This design was run with modified .lib files in place of the original ASAP7 PDK's. Gate delays, capacitances and power were changed (see the excerpt below), so these are not the results of the original ASAP7. The PDK's .lef, .gds and wire RC files are unchanged.

`config.mk`:
```
export PLATFORM = asap7
export DESIGN_NAME = lns_to_linear
export DESIGN_NICKNAME = d
export VERILOG_FILES = /design/src/rtl/lns_to_linear.sv
export SDC_FILE = /design/constraint.sdc
export NUM_CORES = 1
export LEC_CHECK = 0
export BC_NLDM_LIB_FILES = /design/modified/asap7sc7p5t_AO_RVT_FF_nldm_211120.lib /design/modified/asap7sc7p5t_INVBUF_RVT_FF_nldm_220122.lib /design/modified/asap7sc7p5t_OA_RVT_FF_nldm_211120.lib /design/modified/asap7sc7p5t_SIMPLE_RVT_FF_nldm_211120.lib /design/modified/asap7sc7p5t_SEQ_RVT_FF_nldm_220123.lib
export BUFFER_PORTS_ARGS = -buffer_cell BUFx2_ASAP7_75t_R
export CAP_MARGIN = 5
export CORE_ASPECT_RATIO = 1.4
export CORE_MARGIN = 1.5
export CORE_UTILIZATION = 55
export CORNER = BC
export CTS_CLUSTER_DIAMETER = 10
export DETAILED_ROUTE_END_ITERATION = 12
export PLACE_DENSITY = 0.75
export SYNTH_ARGS = -nofsm -noshare
export SYNTH_HDL_FRONTEND = slang
export SYNTH_SLANG_ARGS = --single-unit
```
`constraint.sdc`:
```
# times in ps, capacitances in fF
create_clock -name clk -period 840 [get_ports clk]
set_clock_uncertainty 5 [all_clocks]
set_input_delay 42 -clock clk [delete_from_list [all_inputs] [get_ports clk]]
set_output_delay 42 -clock clk [all_outputs]
set_load 1 [all_outputs]
```
`src/rtl/lns_to_linear.sv`:
```
// LNS (Q3.8 log2) to linear Q4.12 decoder: Mitchell mantissa with a quadratic
// correction whose f*g product is built by a 9-cycle LSB-first shift-add loop.
module lns_to_linear (
  input  logic        clk,
  input  logic        rst,
  input  logic        in_valid,
  output logic        in_ready,
  input  logic        in_sign,
  input  logic        in_zero,
  input  logic [10:0] in_log,
  output logic        out_valid,
  input  logic        out_ready,
  output logic        out_sign,
  output logic        out_zero,
  output logic [15:0] out_mag,
  output logic [1:0]  dbg_state
);

  // Handshakes: a word moves on a rising edge where valid and ready are both
  // high. in_ready is high only in IDLE; out_valid is high only in DONE, and
  // out_* hold still until out_ready is seen there.
  typedef enum logic [1:0] {
    S_IDLE = 2'd0,
    S_MUL  = 2'd1,
    S_NORM = 2'd2,
    S_DONE = 2'd3
  } state_t;

  state_t      r_state;
  state_t      w_next;

  logic        r_sign;
  logic        r_zero;
  logic [2:0]  r_shift;
  logic [7:0]  r_f;
  logic [8:0]  r_g;
  logic [16:0] r_acc;
  logic [3:0]  r_cnt;
  logic        r_out_sign;
  logic        r_out_zero;
  logic [15:0] r_out_mag;

  logic [16:0] w_addend;
  logic [8:0]  w_corr;
  logic [8:0]  w_m;
  logic [15:0] w_mag;

  always_ff @(posedge clk or posedge rst) begin
    if (rst) r_state <= S_IDLE;
    else     r_state <= w_next;
  end

  always_comb begin
    w_next = r_state;
    case (r_state)
      S_IDLE:  if (in_valid) w_next = S_MUL;
      S_MUL:   if (r_cnt == 4'd8) w_next = S_NORM;
      S_NORM:  w_next = S_DONE;
      S_DONE:  if (out_ready) w_next = S_IDLE;
      default: w_next = S_IDLE;
    endcase
  end

  assign w_addend = {9'd0, r_f} << r_cnt;
  assign w_corr   = {2'd0, r_acc[16:10]} + {4'd0, r_acc[16:12]};
  assign w_m      = 9'd256 + {1'b0, r_f} - w_corr;
  assign w_mag    = {7'd0, w_m} << r_shift;

  always_ff @(posedge clk or posedge rst) begin
    if (rst) begin
      r_sign     <= 1'b0;
      r_zero     <= 1'b0;
      r_shift    <= 3'd0;
      r_f        <= 8'd0;
      r_g        <= 9'd0;
      r_acc      <= 17'd0;
      r_cnt      <= 4'd0;
      r_out_sign <= 1'b0;
      r_out_zero <= 1'b0;
      r_out_mag  <= 16'd0;
    end else begin
      case (r_state)
        S_IDLE: begin
          if (in_valid) begin
            r_sign  <= in_sign;
            r_zero  <= in_zero;
            // k+4 for k = floor(log/256) in -4..3 is the exponent field with its MSB flipped
            r_shift <= {~in_log[10], in_log[9:8]};
            r_f     <= in_log[7:0];
            r_g     <= 9'd256 - {1'b0, in_log[7:0]};
            r_acc   <= 17'd0;
            r_cnt   <= 4'd0;
          end
        end
        S_MUL: begin
          if (r_g[r_cnt]) r_acc <= r_acc + w_addend;
          r_cnt <= r_cnt + 4'd1;
        end
        S_NORM: begin
          r_out_sign <= r_sign;
          r_out_zero <= r_zero;
          r_out_mag  <= r_zero ? 16'd0 : w_mag;
        end
        default: begin
        end
      endcase
    end
  end

  assign in_ready  = (r_state == S_IDLE);
  assign out_valid = (r_state == S_DONE);
  assign out_sign  = r_out_sign;
  assign out_zero  = r_out_zero;
  assign out_mag   = r_out_mag;
  assign dbg_state = r_state;

endmodule
```
`asap7_excerpts/config.mk`:
```
# From asap7/config.mk (excerpt)
# A value set with ?= is a default, which the design's own settings replace.
export DONT_USE_CELLS          = *x1p*_ASAP7* *xp*_ASAP7*
export DONT_USE_CELLS          += SDF* ICG*
export MIN_ROUTING_LAYER       ?= M2
export MIN_CLK_ROUTING_LAYER   ?= M4
export MAX_ROUTING_LAYER       ?= M7
```
`asap7_excerpts/tech.lef`:
```
# From asap7/lef/asap7_tech_1x_201209.lef (excerpt)
LAYER M1
  TYPE ROUTING ;
  DIRECTION VERTICAL ;
  PITCH 0.036 ;
  WIDTH 0.018 ;
END M1
LAYER M2
  TYPE ROUTING ;
  DIRECTION HORIZONTAL ;
  WIDTH 0.018 ;
  PITCH 0.045 0.036 ;
END M2
LAYER M3
  TYPE ROUTING ;
  DIRECTION VERTICAL ;
  PITCH 0.036 ;
  WIDTH 0.018 ;
END M3
LAYER M4
  TYPE ROUTING ;
  DIRECTION HORIZONTAL ;
  PITCH 0.048 ;
  WIDTH 0.024 ;
END M4
LAYER M5
  TYPE ROUTING ;
  DIRECTION VERTICAL ;
  PITCH 0.048 ;
  WIDTH 0.024 ;
END M5
LAYER M6
  TYPE ROUTING ;
  DIRECTION HORIZONTAL ;
  PITCH 0.064 ;
  WIDTH 0.032 ;
END M6
LAYER M7
  TYPE ROUTING ;
  DIRECTION VERTICAL ;
  PITCH 0.064 ;
  WIDTH 0.032 ;
  TYPE ROUTING ;
  DIRECTION VERTICAL ;
END M7
# From asap7/lef/asap7sc7p5t_28_R_1x_220121a.lef (excerpt)
SITE asap7sc7p5t
  CLASS CORE ;
  SIZE 0.054 BY 0.270 ;
END asap7sc7p5t
```
`asap7_excerpts/setRC.tcl`:
```
# From asap7/setRC.tcl (excerpt)
# Resistance in kohm and capacitance in fF, per um of wire. Final timing uses extracted values instead.
set_layer_rc -layer M2 -resistance 4.62311E-02 -capacitance 1.84542E-01
set_layer_rc -layer M3 -resistance 3.63251E-02 -capacitance 1.53955E-01
set_layer_rc -layer M4 -resistance 2.03083E-02 -capacitance 1.89434E-01
set_layer_rc -layer M5 -resistance 1.93005E-02 -capacitance 1.71593E-01
set_layer_rc -layer M6 -resistance 1.18619E-02 -capacitance 1.76146E-01
set_layer_rc -layer M7 -resistance 1.25311E-02 -capacitance 1.47030E-01
set_wire_rc -signal -resistance 3.23151E-02 -capacitance 1.73323E-01
set_wire_rc -clock -resistance 5.13971E-02 -capacitance 1.44549E-01
```
`asap7_excerpts/modified/cells.lib`:
```
/* Modified .lib (not the original ASAP7 values) */
/* An excerpt, not the whole library; the values are the modified ones that the flow read. It holds,
   for a selection of cell families, the type with the most instances after synthesis (run 1). Some
   cells of the worst setup path after layout (run 1) are included. Some of that path's arcs have
   their delay table, with only the index points near the path's slews and loads. Where several
   tables fit an arc's edges, the slowest sets its delay; tables that set no delay on this path are
   left out. Further tables are examples, with their first few index points only. All files have the
   units and conditions of the first. Everything else is left out. */
/* /design/modified/asap7sc7p5t_AO_RVT_FF_nldm_211120.lib (modified) */
library (asap7sc7p5t_AO_RVT_FF_nldm_211120) {
  delay_model : table_lookup;
  capacitive_load_unit (1,ff);
  leakage_power_unit : "1pW";
  time_unit : "1ps";
  voltage_unit : "1V";
  nom_voltage : 0.77;
  lu_table_template (delay_template_7x7_x1) {
    variable_1 : input_net_transition;
    variable_2 : total_output_net_capacitance;
  }
  power_lut_template (power_template_7x7_x1) {
    variable_1 : input_transition_time;
    variable_2 : total_output_net_capacitance;
  }
  cell (AO21x1_ASAP7_75t_R) {
    area : 0.08748;
    leakage_power () {
      value : 189.455;
    }
    pin (Y) {
      direction : output;
      function : "(A1 * A2) + (B)";
      internal_power () {
        related_pin : "B";
        when : "(!A1 * !A2)";
        rise_power (power_template_7x7_x1) {
          index_1 ("5, 10, 20");
          index_2 ("0.72, 1.44");
          values ( \
            "0.0921766, 0.096513", \
            "0.0877507, 0.091319", \
            "0.0851592, 0.0883937" \
          );
        }
      }
    }
    pin (A1) {
      direction : input;
      capacitance : 0.564207;
    }
    pin (A2) {
      direction : input;
      capacitance : 0.577097;
    }
    pin (B) {
      direction : input;
      capacitance : 0.577361;
    }
  }
  cell (AOI22x1_ASAP7_75t_R) {
    area : 0.1458;
    pin (Y) {
      direction : output;
      function : "(!A1 * !B1) + (!A1 * !B2) + (!A2 * !B1) + (!A2 * !B2)";
      timing () {
        related_pin : "A2";
        timing_sense : negative_unate;
        timing_type : combinational;
        when : "(A1 * !B1 * B2)";
        cell_rise (delay_template_7x7_x1) {
          index_1 ("10, 20, 40");
          index_2 ("2.88, 5.76, 11.52");
          values ( \
            "20.5892, 30.5043, 50.0113", \
            "24.7679, 34.5582, 54.1205", \
            "31.855, 43.0855, 62.7271" \
          );
        }
      }
    }
    pin (A1) {
      direction : input;
      capacitance : 1.09101;
    }
    pin (A2) {
      direction : input;
      capacitance : 1.21481;
    }
    pin (B1) {
      direction : input;
      capacitance : 1.0039;
    }
    pin (B2) {
      direction : input;
      capacitance : 1.13619;
    }
  }
}
/* /design/modified/asap7sc7p5t_INVBUF_RVT_FF_nldm_220122.lib (modified) */
library (asap7sc7p5t_INVBUF_RVT_FF_nldm_211120) {
  lu_table_template (delay_template_7x7_x1) {
    variable_1 : input_net_transition;
    variable_2 : total_output_net_capacitance;
  }
  cell (BUFx2_ASAP7_75t_R) {
    area : 0.0729;
    leakage_power () {
      value : 186.134;
    }
    pin (Y) {
      direction : output;
      function : "A";
      timing () {
        related_pin : "A";
        timing_sense : positive_unate;
        timing_type : combinational;
        cell_rise (delay_template_7x7_x1) {
          index_1 ("5, 10");
          index_2 ("1.44, 2.88, 5.76");
          values ( \
            "19.5062, 23.0216, 29.2553", \
            "21.85, 25.3565, 31.594" \
          );
        }
      }
    }
    pin (A) {
      direction : input;
      capacitance : 0.490486;
    }
  }
  cell (INVx1_ASAP7_75t_R) {
    area : 0.04374;
    leakage_power () {
      value : 55.4475;
    }
    pin (Y) {
      direction : output;
      function : "!A";
      timing () {
        related_pin : "A";
        timing_sense : negative_unate;
        timing_type : combinational;
        cell_fall (delay_template_7x7_x1) {
          index_1 ("20, 40, 80");
          index_2 ("1.44, 2.88, 5.76");
          values ( \
            "15.3419, 21.6819, 32.0863", \
            "19.6552, 28.2284, 41.1473", \
            "24.9527, 36.2717, 53.7966" \
          );
        }
      }
    }
    pin (A) {
      direction : input;
      capacitance : 0.663205;
    }
  }
}
/* /design/modified/asap7sc7p5t_OA_RVT_FF_nldm_211120.lib (modified) */
library (asap7sc7p5t_OA_RVT_FF_nldm_211120) {
  lu_table_template (delay_template_7x7_x1) {
    variable_1 : input_net_transition;
    variable_2 : total_output_net_capacitance;
  }
  cell (OA211x2_ASAP7_75t_R) {
    area : 0.11664;
    pin (Y) {
      direction : output;
      function : "(A1 * B * C) + (A2 * B * C)";
      timing () {
        related_pin : "C";
        timing_sense : positive_unate;
        timing_type : combinational;
        when : "(A1 * A2 * B)";
        cell_fall (delay_template_7x7_x1) {
          index_1 ("40, 80, 160");
          index_2 ("2.88, 5.76");
          values ( \
            "68.8318, 76.374", \
            "88.9154, 96.7794", \
            "118.137, 126.717" \
          );
        }
      }
    }
    pin (A1) {
      direction : input;
      capacitance : 0.530343;
    }
    pin (A2) {
      direction : input;
      capacitance : 0.559011;
    }
    pin (B) {
      direction : input;
      capacitance : 0.428277;
    }
    pin (C) {
      direction : input;
      capacitance : 0.438316;
    }
  }
  cell (OA21x2_ASAP7_75t_R) {
    area : 0.10206;
    leakage_power () {
      value : 319.661;
    }
    pin (Y) {
      direction : output;
      function : "(A1 * B) + (A2 * B)";
    }
    pin (A1) {
      direction : input;
      capacitance : 0.60599;
    }
    pin (A2) {
      direction : input;
      capacitance : 0.63552;
    }
    pin (B) {
      direction : input;
      capacitance : 0.623595;
    }
  }
}
/* /design/modified/asap7sc7p5t_SIMPLE_RVT_FF_nldm_211120.lib (modified) */
library (asap7sc7p5t_SIMPLE_RVT_FF_nldm_250407) {
  lu_table_template (delay_template_7x7) {
    variable_1 : input_net_transition;
    variable_2 : total_output_net_capacitance;
  }
  power_lut_template (power_template_7x7) {
    variable_1 : input_transition_time;
    variable_2 : total_output_net_capacitance;
  }
  cell (AND2x2_ASAP7_75t_R) {
    area : 0.08748;
    cell_leakage_power : 218.421;
    leakage_power () {
      value : 218.421;
    }
    pin (Y) {
      direction : output;
      function : "(A * B)";
    }
    pin (A) {
      direction : input;
      capacitance : 0.548561;
    }
    pin (B) {
      direction : input;
      capacitance : 0.559701;
    }
  }
  cell (AND4x1_ASAP7_75t_R) {
    area : 0.10206;
    pin (Y) {
      direction : output;
      function : "(A * B * C * D)";
      timing () {
        related_pin : "A";
        timing_sense : positive_unate;
        timing_type : combinational;
        cell_rise (delay_template_7x7) {
          index_1 ("20, 40, 80");
          index_2 ("1.44, 2.88");
          values ( \
            "34.8894, 41.4402", \
            "40.1095, 46.8502", \
            "47.5969, 54.2023" \
          );
        }
      }
    }
    pin (A) {
      direction : input;
      capacitance : 0.637862;
    }
    pin (B) {
      direction : input;
      capacitance : 0.595443;
    }
    pin (C) {
      direction : input;
      capacitance : 0.593748;
    }
    pin (D) {
      direction : input;
      capacitance : 0.611154;
    }
  }
  cell (FAx1_ASAP7_75t_R) {
    area : 0.20412;
    pin (CON) {
      direction : output;
      function : "(!A * !B) + (!A * !CI) + (!B * !CI)";
      timing () {
        related_pin : "B";
        timing_sense : negative_unate;
        timing_type : combinational;
        when : "(!A * CI)";
        cell_rise (delay_template_7x7) {
          index_1 ("10, 20, 40");
          index_2 ("0.72, 1.44");
          values ( \
            "26.1037, 32.3317", \
            "30.8238, 37.0507", \
            "39.1938, 46.552" \
          );
        }
      }
    }
    pin (SN) {
      direction : output;
      function : "(A * B * !CI) + (A * !B * CI) + (!A * B * CI) + (!A * !B * !CI)";
    }
    pin (A) {
      direction : input;
      capacitance : 1.69592;
    }
    pin (B) {
      direction : input;
      capacitance : 1.86084;
    }
    pin (CI) {
      direction : input;
      capacitance : 1.37057;
    }
  }
  cell (MAJx2_ASAP7_75t_R) {
    area : 0.13122;
    cell_leakage_power : 170.774;
    leakage_power () {
      value : 170.774;
    }
    pin (Y) {
      direction : output;
      function : "(A * B) + (A * C) + (B * C)";
    }
    pin (A) {
      direction : input;
      capacitance : 0.547874;
    }
    pin (B) {
      direction : input;
      capacitance : 1.03808;
    }
    pin (C) {
      direction : input;
      capacitance : 0.89396;
    }
  }
  cell (NAND2x1_ASAP7_75t_R) {
    area : 0.08748;
    cell_leakage_power : 185.478;
    leakage_power () {
      value : 185.478;
    }
    pin (Y) {
      direction : output;
      function : "(!A) + (!B)";
      timing () {
        related_pin : "B";
        timing_sense : negative_unate;
        timing_type : combinational;
        cell_rise (delay_template_7x7) {
          index_1 ("40, 80, 160");
          index_2 ("1.44, 2.88");
          values ( \
            "29.3927, 39.4421", \
            "39.9097, 53.0837", \
            "55.4526, 72.997" \
          );
        }
      }
    }
    pin (A) {
      direction : input;
      capacitance : 1.13293;
    }
    pin (B) {
      direction : input;
      capacitance : 1.13458;
    }
  }
  cell (NOR2x1_ASAP7_75t_R) {
    area : 0.08748;
    cell_leakage_power : 69.7268;
    leakage_power () {
      value : 69.7268;
    }
    pin (Y) {
      direction : output;
      function : "(!A * !B)";
      timing () {
        related_pin : "A";
        timing_sense : negative_unate;
        timing_type : combinational;
        cell_rise (delay_template_7x7) {
          index_1 ("5, 10, 20");
          index_2 ("0.72, 1.44, 2.88");
          values ( \
            "7.34494, 9.38989, 13.3896", \
            "8.66425, 10.7745, 14.7941", \
            "10.3639, 12.8799, 17.3464" \
          );
        }
      }
    }
    pin (A) {
      direction : input;
      capacitance : 1.08944;
    }
    pin (B) {
      direction : input;
      capacitance : 1.10419;
    }
  }
  cell (OR2x2_ASAP7_75t_R) {
    area : 0.08748;
    cell_leakage_power : 290.493;
    leakage_power () {
      value : 290.493;
    }
    pin (Y) {
      direction : output;
      function : "(A) + (B)";
      timing () {
        related_pin : "A";
        timing_sense : positive_unate;
        timing_type : combinational;
        cell_rise (delay_template_7x7) {
          index_1 ("5, 10, 20");
          index_2 ("1.44, 2.88");
          values ( \
            "17.8546, 20.7987", \
            "19.8055, 22.742", \
            "23.4824, 26.4188" \
          );
        }
      }
    }
    pin (A) {
      direction : input;
      capacitance : 0.465036;
    }
    pin (B) {
      direction : input;
      capacitance : 0.463354;
    }
  }
  cell (TIEHIx1_ASAP7_75t_R) {
    area : 0.04374;
    cell_leakage_power : 2.2659;
    leakage_power () {
      value : 2.2659;
    }
    pin (H) {
      direction : output;
      function : "1";
    }
  }
  cell (XNOR2x2_ASAP7_75t_R) {
    area : 0.16038;
    cell_leakage_power : 280.944;
    leakage_power () {
      value : 280.944;
    }
    pin (Y) {
      direction : output;
      function : "(A * B) + (!A * !B)";
      internal_power () {
        related_pin : "B";
        rise_power (power_template_7x7) {
          index_1 ("5, 10");
          index_2 ("1.44, 2.88");
          values ( \
            "1.61439, 1.63986", \
            "1.59897, 1.62292" \
          );
        }
      }
    }
    pin (A) {
      direction : input;
      capacitance : 1.21211;
    }
    pin (B) {
      direction : input;
      capacitance : 1.13606;
    }
  }
  cell (XOR2x2_ASAP7_75t_R) {
    area : 0.16038;
    pin (Y) {
      direction : output;
      function : "(A * !B) + (!A * B)";
      timing () {
        related_pin : "B";
        timing_sense : non_unate;
        timing_type : combinational;
        cell_rise (delay_template_7x7) {
          index_1 ("5, 10, 20");
          index_2 ("1.44, 2.88, 5.76");
          values ( \
            "43.2365, 48.0016, 56.1559", \
            "46.2136, 50.9924, 59.1262", \
            "51.6012, 56.3758, 64.5137" \
          );
        }
      }
    }
    pin (A) {
      direction : input;
      capacitance : 1.11533;
    }
    pin (B) {
      direction : input;
      capacitance : 1.21155;
    }
  }
}
/* /design/modified/asap7sc7p5t_SEQ_RVT_FF_nldm_220123.lib (modified) */
library (asap7sc7p5t_SEQ_RVT_FF_nldm_220123) {
  lu_table_template (delay_template_7x7) {
    variable_1 : input_net_transition;
    variable_2 : total_output_net_capacitance;
  }
  power_lut_template (passive_power_template_7x1) {
    variable_1 : input_transition_time;
  }
  cell (DFFASRHQNx1_ASAP7_75t_R) {
    area : 0.37908;
    leakage_power () {
      value : 318.421;
    }
    pin (QN) {
      direction : output;
      function : "IQN";
      timing () {
        related_pin : "CLK";
        timing_sense : non_unate;
        timing_type : rising_edge;
        cell_fall (delay_template_7x7) {
          index_1 ("20, 40");
          index_2 ("11.52, 23.04");
          values ( \
            "84.6514, 115.402", \
            "89.2633, 120.052" \
          );
        }
      }
    }
    pin (CLK) {
      direction : input;
      capacitance : 0.49812;
      internal_power () {
        when : "(!D * !RESETN * !SETN * !QN)";
        rise_power (passive_power_template_7x1) {
          index_1 ("5, 10");
          values ( \
            "0.377985, 0.372516" \
          );
        }
      }
    }
    pin (D) {
      direction : input;
      capacitance : 0.617195;
    }
    pin (RESETN) {
      direction : input;
      capacitance : 0.79488;
    }
    pin (SETN) {
      direction : input;
      capacitance : 1.15282;
    }
    ff (IQN,IQNN) {
      clear : "!SETN";
      clocked_on : "CLK";
      next_state : "!D";
      preset : "!RESETN";
    }
  }
}
```
The following results are with the modified .lib, not the original.
# --- Cells and area after synthesis (run 1), for the excerpt's cell types ---
synth_cells_by_type:
  columns: ["lib_cell", "n", "total_area_um2"]
  rows:
  - ["INVx1", 67, 2.931]
  - ["DFFASRHQNx1", 62, 23.503]
  - ["AO21x1", 60, 5.249]
  - ["AND2x2", 36, 3.149]
  - ["NAND2x1", 34, 2.974]
  - ["OA21x2", 33, 3.368]
  - ["OA211x2", 29, 3.383]
  - ["NOR2x1", 26, 2.274]
  - ["BUFx2", 23, 1.677]
  - ["XNOR2x2", 22, 3.528]
  - ["OR2x2", 19, 1.662]
  - ["XOR2x2", 15, 2.406]
  - ["MAJx2", 14, 1.837]
  - ["FAx1", 6, 1.225]
  - ["AND4x1", 6, 0.612]
  - ["AOI22x1", 4, 0.583]
  - ["TIEHIx1", 1, 0.044]
  - ["types not in the excerpt (31)", 162, 19.698]
  - ["total", 619, 80.103]

# --- Cell delays on the worst setup path of the routed design (run 1) ---
# Extracted parasitics: loads include the wires, and delays are computed at the effective capacitance, not at the whole load.
layout_path_start:
  kind: "register to register"
  launch_clk_at_ps: 72.8
layout_path_arcs:
  columns: ["lib_cell", "arc", "edges", "wire_delay_in_ps", "in_slew_ps", "fanout", "load_fF", "cell_delay_ps", "out_arrival_ps"]
  rows:
  - ["DFFASRHQNx1", "CLK->QN", "rise->fall", 0.0, 26.9, 21, 18.85, 104.3, 177.0]
  - ["OA211x2", "C->Y", "fall->fall", 3.2, 120.5, 7, 5.50, 111.0, 291.2]
  - ["NAND2x1", "B->Y", "fall->rise", 0.5, 40.1, 2, 1.51, 29.9, 321.6]
  - ["INVx1", "A->Y", "rise->fall", 0.2, 37.8, 1, 1.93, 21.9, 343.7]
  - ["FAx1", "B->CON", "fall->rise", 0.1, 28.0, 2, 1.39, 40.4, 384.2]
  - ["INVx1", "A->Y", "rise->fall", 0.2, 57.7, 4, 3.81, 36.3, 420.6]
  - ["AO31x2", "B->Y", "fall->fall", 0.5, 48.8, 1, 1.09, 31.6, 452.8]
  - ["OA221x2", "B2->Y", "fall->fall", 0.1, 10.4, 1, 1.27, 39.2, 492.1]
  - ["AOI22x1", "A2->Y", "fall->rise", 0.1, 15.6, 4, 3.56, 25.1, 517.3]
  - ["AND4x1", "A->Y", "rise->rise", 0.3, 43.8, 2, 1.49, 41.0, 558.6]
  - ["AO211x2", "B->Y", "rise->rise", 0.1, 21.4, 1, 0.95, 28.4, 587.1]
  - ["AOI221x1", "A1->Y", "rise->fall", 0.1, 11.4, 3, 2.42, 28.5, 615.7]
  - ["AO21x2", "A1->Y", "fall->fall", 0.2, 43.7, 4, 4.69, 43.8, 659.7]
  - ["AO21x1", "A1->Y", "fall->fall", 0.6, 23.3, 1, 1.39, 28.3, 688.6]
  - ["XOR2x2", "B->Y", "fall->rise", 0.1, 14.2, 1, 0.80, 46.3, 735.1]
  - ["OA21x2", "A2->Y", "rise->rise", 0.1, 12.9, 1, 0.65, 26.2, 761.3]
layout_capture:
  arrival_time_ps: 761.4
  t_required_ps: 892.9
  path_slack_ps: 131.6

The following results are with the modified .lib, not the original.
==> results of run 1 <==
what timing repair did:
| item | in CTS | in global routing |
|---|---|---|
| resized for setup | 0 | 0 |
| endpoints found under the hold margin | 16 | 0 |
| endpoints found under the setup margin | 0 | 0 |
| hold buffers | 14 | 0 |
critical path, delay by kind of cell, from the launching register on:
family                     cells  cell delay, ps
buffers and inverters          2              58
AOI/OAI and AO/OA              9             362
xor gates and xnor gates       1              46
and+or+nand+nor                2              71
adders and majority gates      1              40
DFF                            1             104
layer usage:
layer	track usage, %	up-vias
M6	0	2
M5	2.659	4
M7	0.1240	-
M3	21.35	317
M4	1.400	51
M1	-	2278
M2	16.84	3393
through the flow:
stage / util, % / cells / setup slack (ps)
final: 62.70 / 824 / 131.6
after global routing: 62.70 / 824 / 109.6
after CTS: 62.70 / 824 / 136.8
after detailed placement: 60.44 / 794 / 143.3
after global placement: 60.44 / 794 / 156.4
after floorplan: - / 680 / 218.1
layout make-up:
class                   instances  area, sq um  area share [%]
multi-input cells             453        50.58           56.59
flip-flops and latches         62        23.50           26.30
repair buffers                 57        4.228           4.731
inverters                      70        3.120           3.491
well taps                     104        3.033           3.393
tie cells                      62        2.712           3.034
clock inverters                 7        1.283           1.436
clock buffers                   9       0.9185           1.028
cells in the mapped netlist, drive strengths merged (3+ instances only):
cell type,count
AND4,6
OA31,3
AOI211,3
AOI221,3
OR4,4
BUF,33
OA21,33
DFFASRHQN,62
OA211,29
AO22,11
AO21,61
AO32,9
AOI21,14
MAJ,14
OR2,19
AO31,3
NAND2,38
AO221,6
OAI22,4
AOI22,4
XNOR2,24
NOR2,26
AND2,36
INV,70
AND3,33
OR3,15
FA,6
OAI21,23
XOR2,15
flip-flops by register name, indices dropped and copies added (netlist names):
signal,count
out_mag,16
r_shift,3
r_acc,17
r_cnt,4
r_sign,1
out_sign,1
r_g,8
dbg_state,2
out_zero,1
r_f,8
r_zero,1
logic make-up (layout without fill, tap and decap cells):
family                     after synthesis  count (layout)  share of synthesized area (%)
DFF                                     62              62                          29.34
AOI/OAI and AO/OA                      212             212                          30.82
adders and majority gates               20              20                          3.822
buffers and inverters                  103             143                          7.463
other                                    1              62                        0.05461
and+or+nand+nor                        182             182                          20.66
xor gates and xnor gates                39              39                          7.845
worst min path at each step:
stage	start	slack, ps	depth (start not counted)	end
after floorplan	out_zero	39	1	out_zero
after global placement	out_zero	41	1	out_zero
after detailed placement	out_zero	41	1	out_zero
after CTS	in_sign	4	3	r_sign
after global routing	in_sign	3	3	r_sign
final	in_sign	6	3	r_sign
==> impl_results.md, run 1 <==
- Post-layout minimum cycle time: 708.4 ps
- TritonCTS buffer count: 9
- Synthesized cell area: 80.10 sq um
- CTS sink cnt: 62
- First-pass GRT wire length: 2705 microns
- WP data required: 893 ps
- R2R Setup Slk: 132 ps
- Fraction of layout cells with a size suffix above 1: 36.67%
- Top Layer Used: M7
- Crit path to: r_acc[14]
- Root Driver: BUFx4
- Post-CTS Setup Inserts: 0
- Slowest CP cell: OA211x2
- Final period utilization: 84.34%
- Tot GR Track Use: 8.868%
- FILL cells: 783
- GRT Residual Overflow: 0
- Final Instance Area: 89.38 sq um
- Post-Syn Instances: 619
- Commonest cells after routing, fill and taps aside: INVx1 (66), DFFASRHQNx1 (62), TIEHIx1 (62)
- Min-Delay Path Class: in2reg
- FF-to-FF path depth: 15
- Fraction of registers with async set/reset: 100.0%
- RSZ-0062 raised after global routing: no
- Crit-path most repeated cell: INVx1
- Die Height: 17.28 microns
- Final nets: 738
- DR pass1 iterations: 4
- Crit-path max FO: 21
- Port bufs: 38
- Vias in the first global route: 5690
- Die X: 13.20 microns
- Post-synthesis sequential area ratio: 29.34%
- Die ar.: 228.1 sq um
- Syn_area_per_cell: 0.1294 sq um
- Layout area overhead: 11.58%
- Synth area leader: DFFASRHQNx1
- RR Endpoint: r_acc[14]
- RD Place Congestion: 0.5494
- M3 WL: 963 microns
- Placed cell areas: 86.15 sq um
- Status: completed
- Post-Route WL: 1655 microns
- Crit end category: flip-flop
- TNS Setup: 0 ps
- Distinct cells, synth: 48
- Hold Fails Final Rpt: 0
- Via/cell ratio: 7.336
- Initial core utilization: 56.20%
- Max Buffers Root-to-Sink: 2
- Yosys warns: 1
- Yosys reg bits: 62
- Critical path's largest stage delay: 111 ps
- Top cell type's share of synthesized area: 29.34%
- Routed WL per cell: 2.008 microns
- Worst relative slew slack: 34.35%
- Core ar.: 142.5 sq um
- Worst-margin pin slew: 210.1 ps
- Max Transition Viols Final: 0
- # IOs: 39
- Setup crit start kind: flip-flop
- Reg-to-reg critical path startpoint: r_cnt[1]
- Worst EP arrival: 761 ps
- Routed Antenna Nets: 0
- Main area contributors after synthesis: DFFASRHQNx1 (29%), AO21x1 (6.6%), XNOR2x2 (4.4%)
- CP Class: reg2reg
- Max-cap violations: 0
- Cell Rows: 52
- CTS tree: done
- Pin count of the biggest net entering global routing: 63
- Via Count: 6045
- Fmax: 1412 MHz
- Initial drt markers: 170
- Post-route DRC: 0
- Skew-Pair Late Insertion Delay: 75 ps
- H-tree level count: 3
- Cells along the critical path: OA211x2, NAND2x1, INVx1, FAx1, INVx1, AO31x2, OA221x2, AOI22x1, AND4x1, AO211x2, AOI221x1, AO21x2, AO21x1, XOR2x2, OA21x2
- Top FF cell, synth: DFFASRHQNx1
- Worst setup path startpoint: r_cnt[1]
- # setup viols final: 0
- Min Hold Slack: 5.642 ps
- Post-DP HPWL: 1275 microns
- Ant diodes: 0
- Reg clk slew, reported paths: 31 ps
- M2 WL: 533 microns
- M4 WL: 101 microns
- Most common cell after layout, fill and taps aside: INVx1
Power of run 1 is not shown: default switching activity piles up to over one toggle a cycle in this logic, so the estimate is an artifact.
==> inputs of run 2 (changes only) <==
- PLACE_DENSITY: 0.75 -> 0.78
- clock period: 840 -> 595 ps (I/O delays scaled with it)
The following results are with the modified .lib, not the original.
==> impl_results.md, run 2 (synthesized netlist as in run 1, its figures left out) <==
- Crit-path most repeated cell: AND2x2
- Max Transition Viols Final: 0
- Vias in the first global route: 5658
- H-tree level count: 3
- FILL cells: 740
- Post-route DRC: 0
- Worst EP arrival: 629 ps
- Reg clk slew, reported paths: 27 ps
- Die Height: 17.28 microns
- Worst-margin pin slew: 213.5 ps
- Post-DP HPWL: 1264 microns
- # setup viols final: 0
- Cell Rows: 52
- WP data required: 648 ps
- Die ar.: 228.1 sq um
- # IOs: 39
- Via Count: 6098
- Routed Antenna Nets: 0
- CP Class: reg2reg
- Pin count of the biggest net entering global routing: 63
- Initial drt markers: 134
- M2 WL: 514 microns
- Commonest cells after routing, fill and taps aside: INVx1 (65), BUFx2 (63), DFFASRHQNx1 (62), TIEHIx1 (62), AO21x1 (60)
- Die X: 13.20 microns
- Hold Startpoint: in_log[4]
- Reg-to-reg critical path startpoint: r_cnt[0]
- Hold Fails Final Rpt: 0
- Status: completed
- Tot GR Track Use: 8.820%
- Critical path's largest stage delay: 59 ps
- Ant diodes: 0
- Max Buffers Root-to-Sink: 2
- M3 WL: 986 microns
- Via/cell ratio: 7.157
- Initial core utilization: 56.20%
- Port bufs: 38
- Final Instance Area: 91.30 sq um
- Placed cell areas: 87.33 sq um
- Final nets: 766
- DR pass1 iterations: 4
- Reg with most FFs: r_acc
- Root Driver: BUFx4
- Fmax: 1738 MHz
- Skew-Pair Late Insertion Delay: 74 ps
- Crit end category: flip-flop
- Max-cap violations: 0
- RD Place Congestion: 0.5769
- Final period utilization: 96.72%
- Setup crit start kind: flip-flop
- GRT Residual Overflow: 0
- Core Util, Final: 64.05%
- Worst setup path startpoint: r_cnt[0]
- Worst relative slew slack: 33.27%
- Cells along the critical path: BUFx6f, AND2x2, AND4x1, FAx1, INVx1, BUFx3, AND2x2, NAND3x1, AND3x1, AO211x2, AOI221x1, AO21x2, XNOR2x1, OA211x2, AOI21x1
- Fraction of layout cells with a size suffix above 1: 39.30%
- Crit-path max FO: 20
- Max FFs per register: 17
- Routed WL per cell: 1.953 microns
- M4 WL: 115 microns
- Slowest CP cell: DFFASRHQNx1
- TritonCTS buffer count: 9
- RSZ-0062 raised after global routing: no
- Post-Route WL: 1664 microns
- Layout area overhead: 13.98%
- Core ar.: 142.5 sq um
- First-pass GRT wire length: 2687 microns
- CTS sink cnt: 62
- Min-Delay Path Class: in2reg
- CTS tree: done
- Post-layout minimum cycle time: 575.5 ps
- Most common cell after layout, fill and taps aside: INVx1
[run 2: worst paths after layout]
| check | slack [ps] | end | depth (start not counted) |
|---|---|---|---|
| worst max-delay path | 19 | r_acc[12] | 15 |
| worst min-delay path | 5 | r_f[4] | 3 |
| worst max register to register | 19 | r_acc[12] | 15 |
| worst min register to register | 43 | out_zero | 1 |
| max in group asynchronous | 521 | r_acc[3] | 3 |
| min in group asynchronous | 14 | out_mag[4] | 3 |
[run 2: timing repair]
action                                  4_1_cts  5_1_grt
hold buffers                                 23        2
endpoints found under the setup margin        0        7
hold endpoints to repair                     20        2
resized for setup                             0        4
setup buffers                                 0        4
[run 2: worst max-delay path, delay by kind of cell, from the launching register on]
kind / cells / cell delay [ps]
compound gates: 5 / 163
xor+xnor: 1 / 37
fa+ha+maj: 1 / 40
buf+inv: 3 / 93
flops: 1 / 59
simple gates: 5 / 158
[run 2: metal layers]
metal	track usage, %	vias up
M1	-	2337
M2	16.13	3402
M3	21.74	311
M4	1.810	46
M5	2.309	2
M6	0	0
M7	0	-
[run 2: layout make-up]
type | instances | area, sq um | share of cell area [%]
clock buffer | 9 | 0.9185 | 1.006
clock inverter | 7 | 0.5978 | 0.6547
inverter | 70 | 3.135 | 3.433
multi-input combinational | 453 | 50.64 | 55.46
sequential | 62 | 23.50 | 25.74
tap | 104 | 3.033 | 3.322
tie | 62 | 2.712 | 2.970
timing repair buffer | 85 | 6.765 | 7.410
[run 2: stage by stage]
step           std cells  setup slack [ps]  setup TNS [ps]  hold WS (ps)
6_report             852             19.49               0         4.598
5_1_grt              852            0.5914               0        0.3592
4_1_cts              845             9.369               0        0.1248
3_5_place_dp         806             15.19               0         43.23
3_3_place_gp         806             23.83               0         40.93
2_1_floorplan        680            -2.614          -5.002         34.63
Power of run 2 is left out for the same reason.
==> inputs of run 3 (changes only) <==
- ABC_AREA: not set -> 1
The following results are with the modified .lib, not the original.
==> impl_results.md, run 3 <==
- H-tree level count: 3
- Initial core utilization: 56.37%
- Commonest cells after routing, fill and taps aside: NOR2x1 (219), INVx1 (159), AOI21x1 (79)
- Fraction of registers with async set/reset: 100.0%
- CP delay by family, top: compound AO/OA/AOI/OAI gates
- Top cell type's share of synthesized area: 25.16%
- Via Count: 6647
- Crit-path most repeated cell: AOI21x1
- Main area contributors after synthesis: DFFASRHQNx1 (25%), NOR2x1 (21%), NOR3x1 (10%)
- Yosys warns: 1
- Initial drt markers: 92
- Cells along the critical path: INVx1, FAx1, XOR2x2, OA21x2, AOI21x1, INVx1, NOR2x1, NOR2x1, AOI21x1, AND2x2, AOI21x1, AOI21x1, NAND2x1
- CTS tree: done
- Skew-Pair Late Insertion Delay: 75 ps
- Routed Antenna Nets: 0
- TritonCTS buffer count: 9
- Post-DP HPWL: 1463 microns
- RD Place Congestion: 0.5685
- Reg with most FFs: r_acc
- Worst EP arrival: 543 ps
- Slowest CP cell: FAx1
- Tot GR Track Use: 8.681%
- FILL cells: 926
- Final period utilization: 82.32%
- WP data required: 648 ps
- RSZ-0062 raised after global routing: no
- Reg clk slew, reported paths: 31 ps
- Status: completed
- Top FF cell, synth: DFFASRHQNx1
- Ant diodes: 0
- Max Buffers Root-to-Sink: 2
- Distinct cells, synth: 35
- Via/cell ratio: 6.318
- Pin count of the biggest net entering global routing: 34
- DR pass1 iterations: 3
- Post-layout minimum cycle time: 489.8 ps
- R2R Setup Slk: 105 ps
- Pwr per Cell Area: 16860 nW/um^2
- Max Transition Viols Final: 0
- Hold Fails Final Rpt: 0
- Worst relative slew slack: 43.58%
- Post-Route WL: 1810 microns
- GRT Residual Overflow: 0
- Synthesized cell area: 93.43 sq um
- Post-Syn Instances: 819
- Crit-path max FO: 4
- Final nets: 958
- Critical path's largest stage delay: 92 ps
- Max-cap violations: 0
- Root Driver: BUFx4
- Routed WL per cell: 1.721 microns
- Synth area leader: DFFASRHQNx1
- Post-synthesis sequential area ratio: 25.16%
- Fraction of layout cells with a size suffix above 1: 17.13%
- # setup viols final: 0
- Worst-margin pin slew: 180.5 ps
- Cell with the most instances after synthesis: NOR2x1
- CP Class: reg2reg
- Cell Rows: 56
- Post-route DRC: 0
- Die ar.: 258.2 sq um
- Post-synth top cells: NOR2x1 (219), INVx1 (160), AOI21x1 (79)
- Placed cell areas: 99.42 sq um
- Fmax: 2042 MHz
- Crit end category: flip-flop
- Most common cell after layout, fill and taps aside: NOR2x1
- Max VDD drop: 7021 uV
- CP bufs+invs: 2
- Min-Delay Path Class: in2reg
- Setup crit start kind: flip-flop
- Port bufs: 38
- CTS sink cnt: 62
- Vias in the first global route: 6282
- TNS Setup: 0 ps
- # IOs: 39
- Core ar.: 165.7 sq um
- Max FFs per register: 17
- Layout area overhead: 10.83%
- First-pass GRT wire length: 2968 microns
- P_leak: 98.64 nW
- Yosys reg bits: 62
- Die X: 14.02 microns
- Die Height: 18.42 microns
- Syn_area_per_cell: 0.1141 sq um
- Post-CTS Resized: 0
- Final Instance Area: 103.5 sq um
==> run 3: changes by cell type after synthesis, sizes merged, moves of 12 or more <==
cell | before | now
AND3 | 33 | 21
AO21 | 61 | 42
AOI21 | 14 | 79
INV | 70 | 177
MAJ | 14 | 1
NAND2 | 38 | 23
NOR2 | 26 | 224
NOR3 | 1 | 61
OA21 | 33 | 11
OA211 | 29 | 2
OR2 | 19 | 2
OR3 | 15 | 0
XNOR2 | 24 | 1
==> run 3: timing repair <==
item                      in CTS  in global routing
hold endpoints to repair      48                  0
hold buffers                  29                  0
setup buffers                  0                  0
==> run 3: cells by family (layout without fill, tap and decap cells) <==
family / after synthesis / after routing / synth area share, %
and+or+nand+nor: 358 / 358 / 38.61
xor gates and xnor gates: 6 / 6 / 1.030
other: 1 / 62 / 0.04682
AOI/OAI and AO/OA: 179 / 179 / 21.54
adders and majority gates: 7 / 7 / 1.451
DFF: 62 / 62 / 25.16
buffers and inverters: 206 / 266 / 12.17
==> run 3: worst paths after layout <==
check / end / cells past startpoint / startpoint
worst min register to register: out_mag[6] / 1 / out_mag[6]
min in group asynchronous: r_g[1] / 3 / rst
max in group asynchronous: r_acc[11] / 4 / rst
worst min-delay path: r_cnt[3] / 4 / in_valid
worst max-delay path: out_mag[9] / 13 / r_f[2]
worst max register to register: out_mag[9] / 13 / r_f[2]
==> run 3: per-stage QoR <==
| step | cells | util (%) | hold slack [ps] | total power [mW] | worst slack, ps |
|---|---|---|---|---|---|
| 6_report | 1052 | 62.47 | 1.166 | 1.746 | 105.2 |
| 5_1_grt | 1052 | 62.47 | 0.3809 | 1.821 | 82.94 |
| 4_1_cts | 1052 | 62.47 | 0.8350 | 1.750 | 103.8 |
| 3_5_place_dp | 1007 | 59.98 | 41.27 | 1.620 | 107.6 |
| 3_3_place_gp | 1007 | 59.98 | 40.72 | 1.613 | 116.4 |
| 2_1_floorplan | 880 | - | 30.90 | 1.525 | 145.9 |
==> run 3: worst min-delay path, stage by stage <==
cell	delay (ps)
BUFx2	15
BUFx2	22
AO21x1	22
AOI21x1	11
==> run 3: area by class of cell <==
type                            count  area [sq um]  area share (%)
Timing Repair Buffer               73         5.409           5.224
Tie cell                           62         2.712           2.619
Clock inverter                      7         1.094           1.056
Inverter                          177         8.136           7.857
Clock buffer                        9        0.9185          0.8871
Sequential cell                    62         23.50           22.70
Multi-Input combinational cell    550         58.51           56.51
Tap cell                          112         3.266           3.154
==> run 3: report_power, final <==
group          switching, mW  internal (mW)
sequential            0.0828          0.262
combinational          0.840          0.437
clock                 0.0718         0.0524
==> run 3: per-layer routing <==
layer | vias to the layer above | wire, microns | track usage, %
M5 | 0 | 36 | 1.658
M3 | 284 | 1033 | 20.59
M6 | 0 | 0 | 0
M7 | - | 0 | 0
M1 | 2699 | - | -
M2 | 3637 | 616 | 17.89
M4 | 27 | 123 | 1.316
(Power assumes the default switching activity.)
